## src/rtl/dmem_sbuf.sv

```systemverilog
// Data memory with a small in-order store buffer.
// Stores are queued and retire to memory on idle or stalled cycles.
// Loads see the youngest matching buffered store, otherwise memory.
module dmem_sbuf #(
  parameter int MEM_WORDS = 64,
  parameter int SB_DEPTH  = 4
) (
  input  logic                      clk,
  input  logic                      reset,
  input  logic                      MemWrite,
  input  logic                      MemRead,
  input  logic [31:0]               ALUout,
  input  logic [31:0]               writedata,
  output logic [31:0]               readdata,
  output logic                      stall,
  output logic                      fault,
  output logic [$clog2(SB_DEPTH):0] sb_count
);
  localparam int IW = $clog2(MEM_WORDS);
  localparam int PW = $clog2(SB_DEPTH);
  localparam int CW = PW + 1;

  typedef struct packed {
    logic [IW-1:0] idx;
    logic [31:0]   data;
  } sb_ent_t;

  sb_ent_t       sb  [SB_DEPTH];
  logic [31:0]   mem [MEM_WORDS];
  logic [PW-1:0] head, tail;

  logic [IW-1:0] idx;
  logic          req, legal, full, st_acc, ld, drain;
  logic          fwd_hit;
  logic [31:0]   fwd_data;
  logic          unused_addr;

  // Upper address bits alias onto the same word.
  assign idx         = ALUout[IW+1:2];
  assign unused_addr = ^ALUout[31:IW+2];

  assign req    = MemWrite | MemRead;
  assign legal  = (ALUout[1:0] == 2'b00) && (MemWrite ^ MemRead);
  assign full   = (sb_count == CW'(SB_DEPTH));
  assign stall  = MemWrite && legal && full;
  assign st_acc = MemWrite && legal && !full;
  assign ld     = MemRead && legal;
  // Retire only when the datapath leaves the memory alone, or while a store waits for room.
  assign drain  = (sb_count != '0) && (!req || stall);

  // Walk from oldest to youngest so the youngest match wins.
  always_comb begin
    logic [PW-1:0] pos;
    fwd_hit  = 1'b0;
    fwd_data = '0;
    pos      = '0;
    for (int k = 0; k < SB_DEPTH; k++) begin
      pos = head + PW'(k);
      if ((CW'(k) < sb_count) && (sb[pos].idx == idx)) begin
        fwd_hit  = 1'b1;
        fwd_data = sb[pos].data;
      end
    end
  end

  // Control state, load data and fault pulse.
  always_ff @(posedge clk or posedge reset) begin
    if (reset) begin
      readdata <= '0;
      fault    <= 1'b0;
      sb_count <= '0;
      head     <= '0;
      tail     <= '0;
    end else begin
      fault <= req && !legal;
      if (ld)
        readdata <= fwd_hit ? fwd_data : mem[idx];
      if (st_acc) begin
        tail     <= tail + 1'b1;
        sb_count <= sb_count + 1'b1;
      end else if (drain) begin
        head     <= head + 1'b1;
        sb_count <= sb_count - 1'b1;
      end
    end
  end

  // Buffer payload; pointers alone define which entries are live.
  always_ff @(posedge clk) begin
    if (st_acc && !reset)
      sb[tail] <= '{idx: idx, data: writedata};
  end

  // Memory array is not reset; it only changes when the oldest entry retires.
  always_ff @(posedge clk) begin
    if (drain && !reset)
      mem[sb[head].idx] <= sb[head].data;
  end
endmodule

```

## config.mk

```make
export PLATFORM = asap7
export DESIGN_NAME = dmem_sbuf
export DESIGN_NICKNAME = d
export VERILOG_FILES = /design/src/rtl/dmem_sbuf.sv
export SDC_FILE = /design/constraint.sdc
export NUM_CORES = 2
export LEC_CHECK = 0
export BUFFER_PORTS_ARGS = -buffer_cell BUFx4_ASAP7_75t_R
export CAP_MARGIN = 20
export CORE_MARGIN = 1.2
export CORE_UTILIZATION = 63
export CORNER = TC
export DETAILED_ROUTE_END_ITERATION = 8
export PLACE_DENSITY = 0.84
export SYNTH_ARGS = -nofsm -noshare
export SYNTH_HDL_FRONTEND = slang
export SYNTH_SLANG_ARGS = --single-unit
```

## constraint.sdc

```tcl
# times in ps, capacitances in fF
create_clock -name clk -period 500 [get_ports clk]
set_clock_uncertainty 5 [all_clocks]
set_input_delay 25 -clock clk [delete_from_list [all_inputs] [get_ports clk]]
set_output_delay 25 -clock clk [all_outputs]
set_load 0.5 [all_outputs]
```

==> run summary <==
Port buffer count: 80
Max Cap Violations: 0
Relative slew slack: 1.02%
Placed cells: 12,600
Count of different cell masters after synthesis: 48
Fin. max-slew vios: 0
Pwr dens: 13,400 nW/um2
Routed Antenna Nets: 0
Hold Fails Final Rpt: 0
Failing checks: setup timing
Fmax: 1950 MHz
CTS sink count: 2,240
Vias after detailed routing: 118,000
Standby leakage power: 1.69 uW
Largest net degree at the start of global routing: 138
Root buf cell: BUFx16f
Clock-pin slew on the worst setup and hold paths: 17 ps
Non-Filler Instances: 13,100
Status: finished with violations
Starting Density: 63.6%
Ys flop type: DFFHQNx1
Placement Setup Slack: 19.9 ps
# rows: 185
Number of global-route vias before repair: 104,000
Reg2reg path depth: 7
CP max FO: 106
Diodes inserted: 0
CORE AREA: 2510 um2
VDD IR-drop max: 8.81 mV
Post-synthesis sequential area ratio: 41.2%
Drt pass-1 iters: 5
Layout cell share with drive strength beyond 1: 38.0%
Clk Latency, worst-skew pair: 116 ps
H-tree depth: 3
Core Util, Final: 66.8%
Reg-to-reg setup timing slack: -13 ps
Crit path launch type: flop
Final setup vio count: 24
Worst slew pin tran: 317 ps
Ys async rst share: 1.79%
PnR worst setup slack: -13.4 ps
DP HPWL: 26,800 um
Die Width: 52.7 um
Die Area: 2780 um2
Min-delay worst type: in -> reg
Hold Crit Depth: 4
CTS tree: built
Final WL: 42,100 um
Synthesized area per cell: 0.126 um2
I/O Pins: 105
DR iter-0 viols: 3,498
First-pass GRT wire length: 61,100 um
Synthesized instance count: 12,600
Via-to-Cell Ratio: 9.02
RSZ-0062 raised after global routing: no
Design Power: 22,500 uW
Critical Path End Type: flop
Netlist Area Pre-Place: 1590 um2
WP data required: 585 ps
Area delta synth->final: 5.06%
Die height: 52.7 um
Grt ovf: 0
Yosys warning count: 1
Fin crit period: 513 ps
Routability cong.: 0.620
Crit path arrival time: 598 ps
Clock buffer depth: 3
Inserted Clock Buffers: 115
CP Class: reg -> reg
Tcrit/Tclk final: 103%
DR DRC count: 0
NumNets Final: 12,500
Synthesized flop and latch total: 2,240
Global Route Usage Sum: 17.5%
DR WL/cell: 3.23 um
state kept, by name, summed over array words and instances (netlist names):
register  count
fault         1
head          2
mem        2048
readdata     32
sb          152
sb_count      3
tail          2
cell type report:
type                       count  area, um2
clock buffer                 182       61.5
clock inverter                33       4.77
fill                       11600        833
inverter                     940       41.4
multi-input combinational   8171        799
sequential                  2240        657
tap                          557       16.2
tie                           40       1.75
timing repair buffer         894       93.8
metal layers:
metal,wire [um],global-route usage [%],up-vias
M4,7790,6.28,878
M1,-,-,42100
M2,12300,38.8,64300
M3,20400,36.3,10500
M6,70,0.0820,6
M5,1510,3.88,42
M7,21,0.0772,-
placed cells by master, fill, tap and decap left out, types with 59 or more instances in the layout:
cell type / n
NAND2x1: 2250
OA21x2: 2218
DFFHQNx1: 2200
AO21x1: 1423
INVx1: 932
OA211x2: 912
BUFx3: 313
NOR2x1: 273
AND2x2: 260
BUFx6f: 252
BUFx2: 244
OR4x1: 128
AOI21x1: 122
BUFx24: 118
OR2x2: 80
BUFx4: 78
OR3x1: 61
AND3x1: 61
AO221x1: 59
synth_stat cells (4+ instances only):
cell type,n,area share (%)
BUFx12f,4,0.066
OA21x2,2218,14
AND4x1,12,0.077
AO221x1,59,0.54
AND3x1,63,0.35
AO33x2,31,0.28
AO21x1,1455,8.0
NAND2x2,24,0.22
AOI22x1,4,0.037
OA31x2,5,0.069
DFFASRHQNx1,40,0.95
BUFx3,140,0.77
BUFx4f,11,0.080
DFFHQNx1,2200,40
NAND2x1,2250,12
AO22x2,6,0.055
AO32x1,27,0.20
XNOR2x2,23,0.23
OR3x1,61,0.33
AO22x1,4,0.033
OR5x1,42,0.31
AOI21x1,122,0.89
NOR2x2,4,0.037
INVx1,936,2.6
OA211x2,912,6.7
OR2x2,80,0.44
OR4x1,128,0.82
OA33x2,22,0.20
AOI211x1,42,0.46
BUFx6f,22,0.20
AND2x2,260,1.4
NOR2x1,273,1.5
INVx2,4,0.015
OAI21x1,23,0.17
BUFx2,1102,5.0
power by group:
group	internal, uW	total (uW)	leakage [uW]	switching [uW]
registers	8050	9070	0.486	1020
clock network	2760	4700	0.103	1930
logic	4100	8710	1.10	4610
cell families (layout without fill, tap and decap cells):
group           Yosys count  after routing  synth area share, %
other cells               1             40              0.00274
flops                  2240           2240                 41.2
simple gates           3206           3206                 17.9
buf+inv                2219           2049                 8.74
compound gates         4941           4941                 31.9
fa+ha+maj                 1              1              0.00823
xor+xnor                 23             23                0.231
critical path, cell delays in order, from the launching register on:
cell,delay (ps)
DFFASRHQNx1,73
BUFx3,33
BUFx6f,31
NAND2x1,61
OA211x2,38
AO21x2,20
BUFx10,28
OA21x2,50
final timing paths:
kind                                 start            to
worst min-delay path             ALUout[2]     sb[1][32]
worst max-delay path               head[0]    mem[4][13]
worst max register to register     head[0]    mem[4][13]
min in group asynchronous            reset   sb_count[1]
max in group asynchronous            reset  readdata[14]
worst min register to register  mem[49][9]    mem[49][9]
through the flow:
step	hold WS, ps	TNS (ps)	cell area (um2)
final	22.8	-195	1680
after global routing	14.1	0	1680
after CTS	0.585	0	1680
after detailed placement	47.3	0	1590
after global placement	46.7	0	1590
after floorplan	28.2	0	1600
timing repair:
action                                  CTS  global route
hold buffers                            227             0
gates resized for setup                   0             3
endpoints found under the setup margin    0            57
hold endpoints to repair                199             0
setup buffers                             0             0
Note: power is estimated with default switching activity, not from simulation.
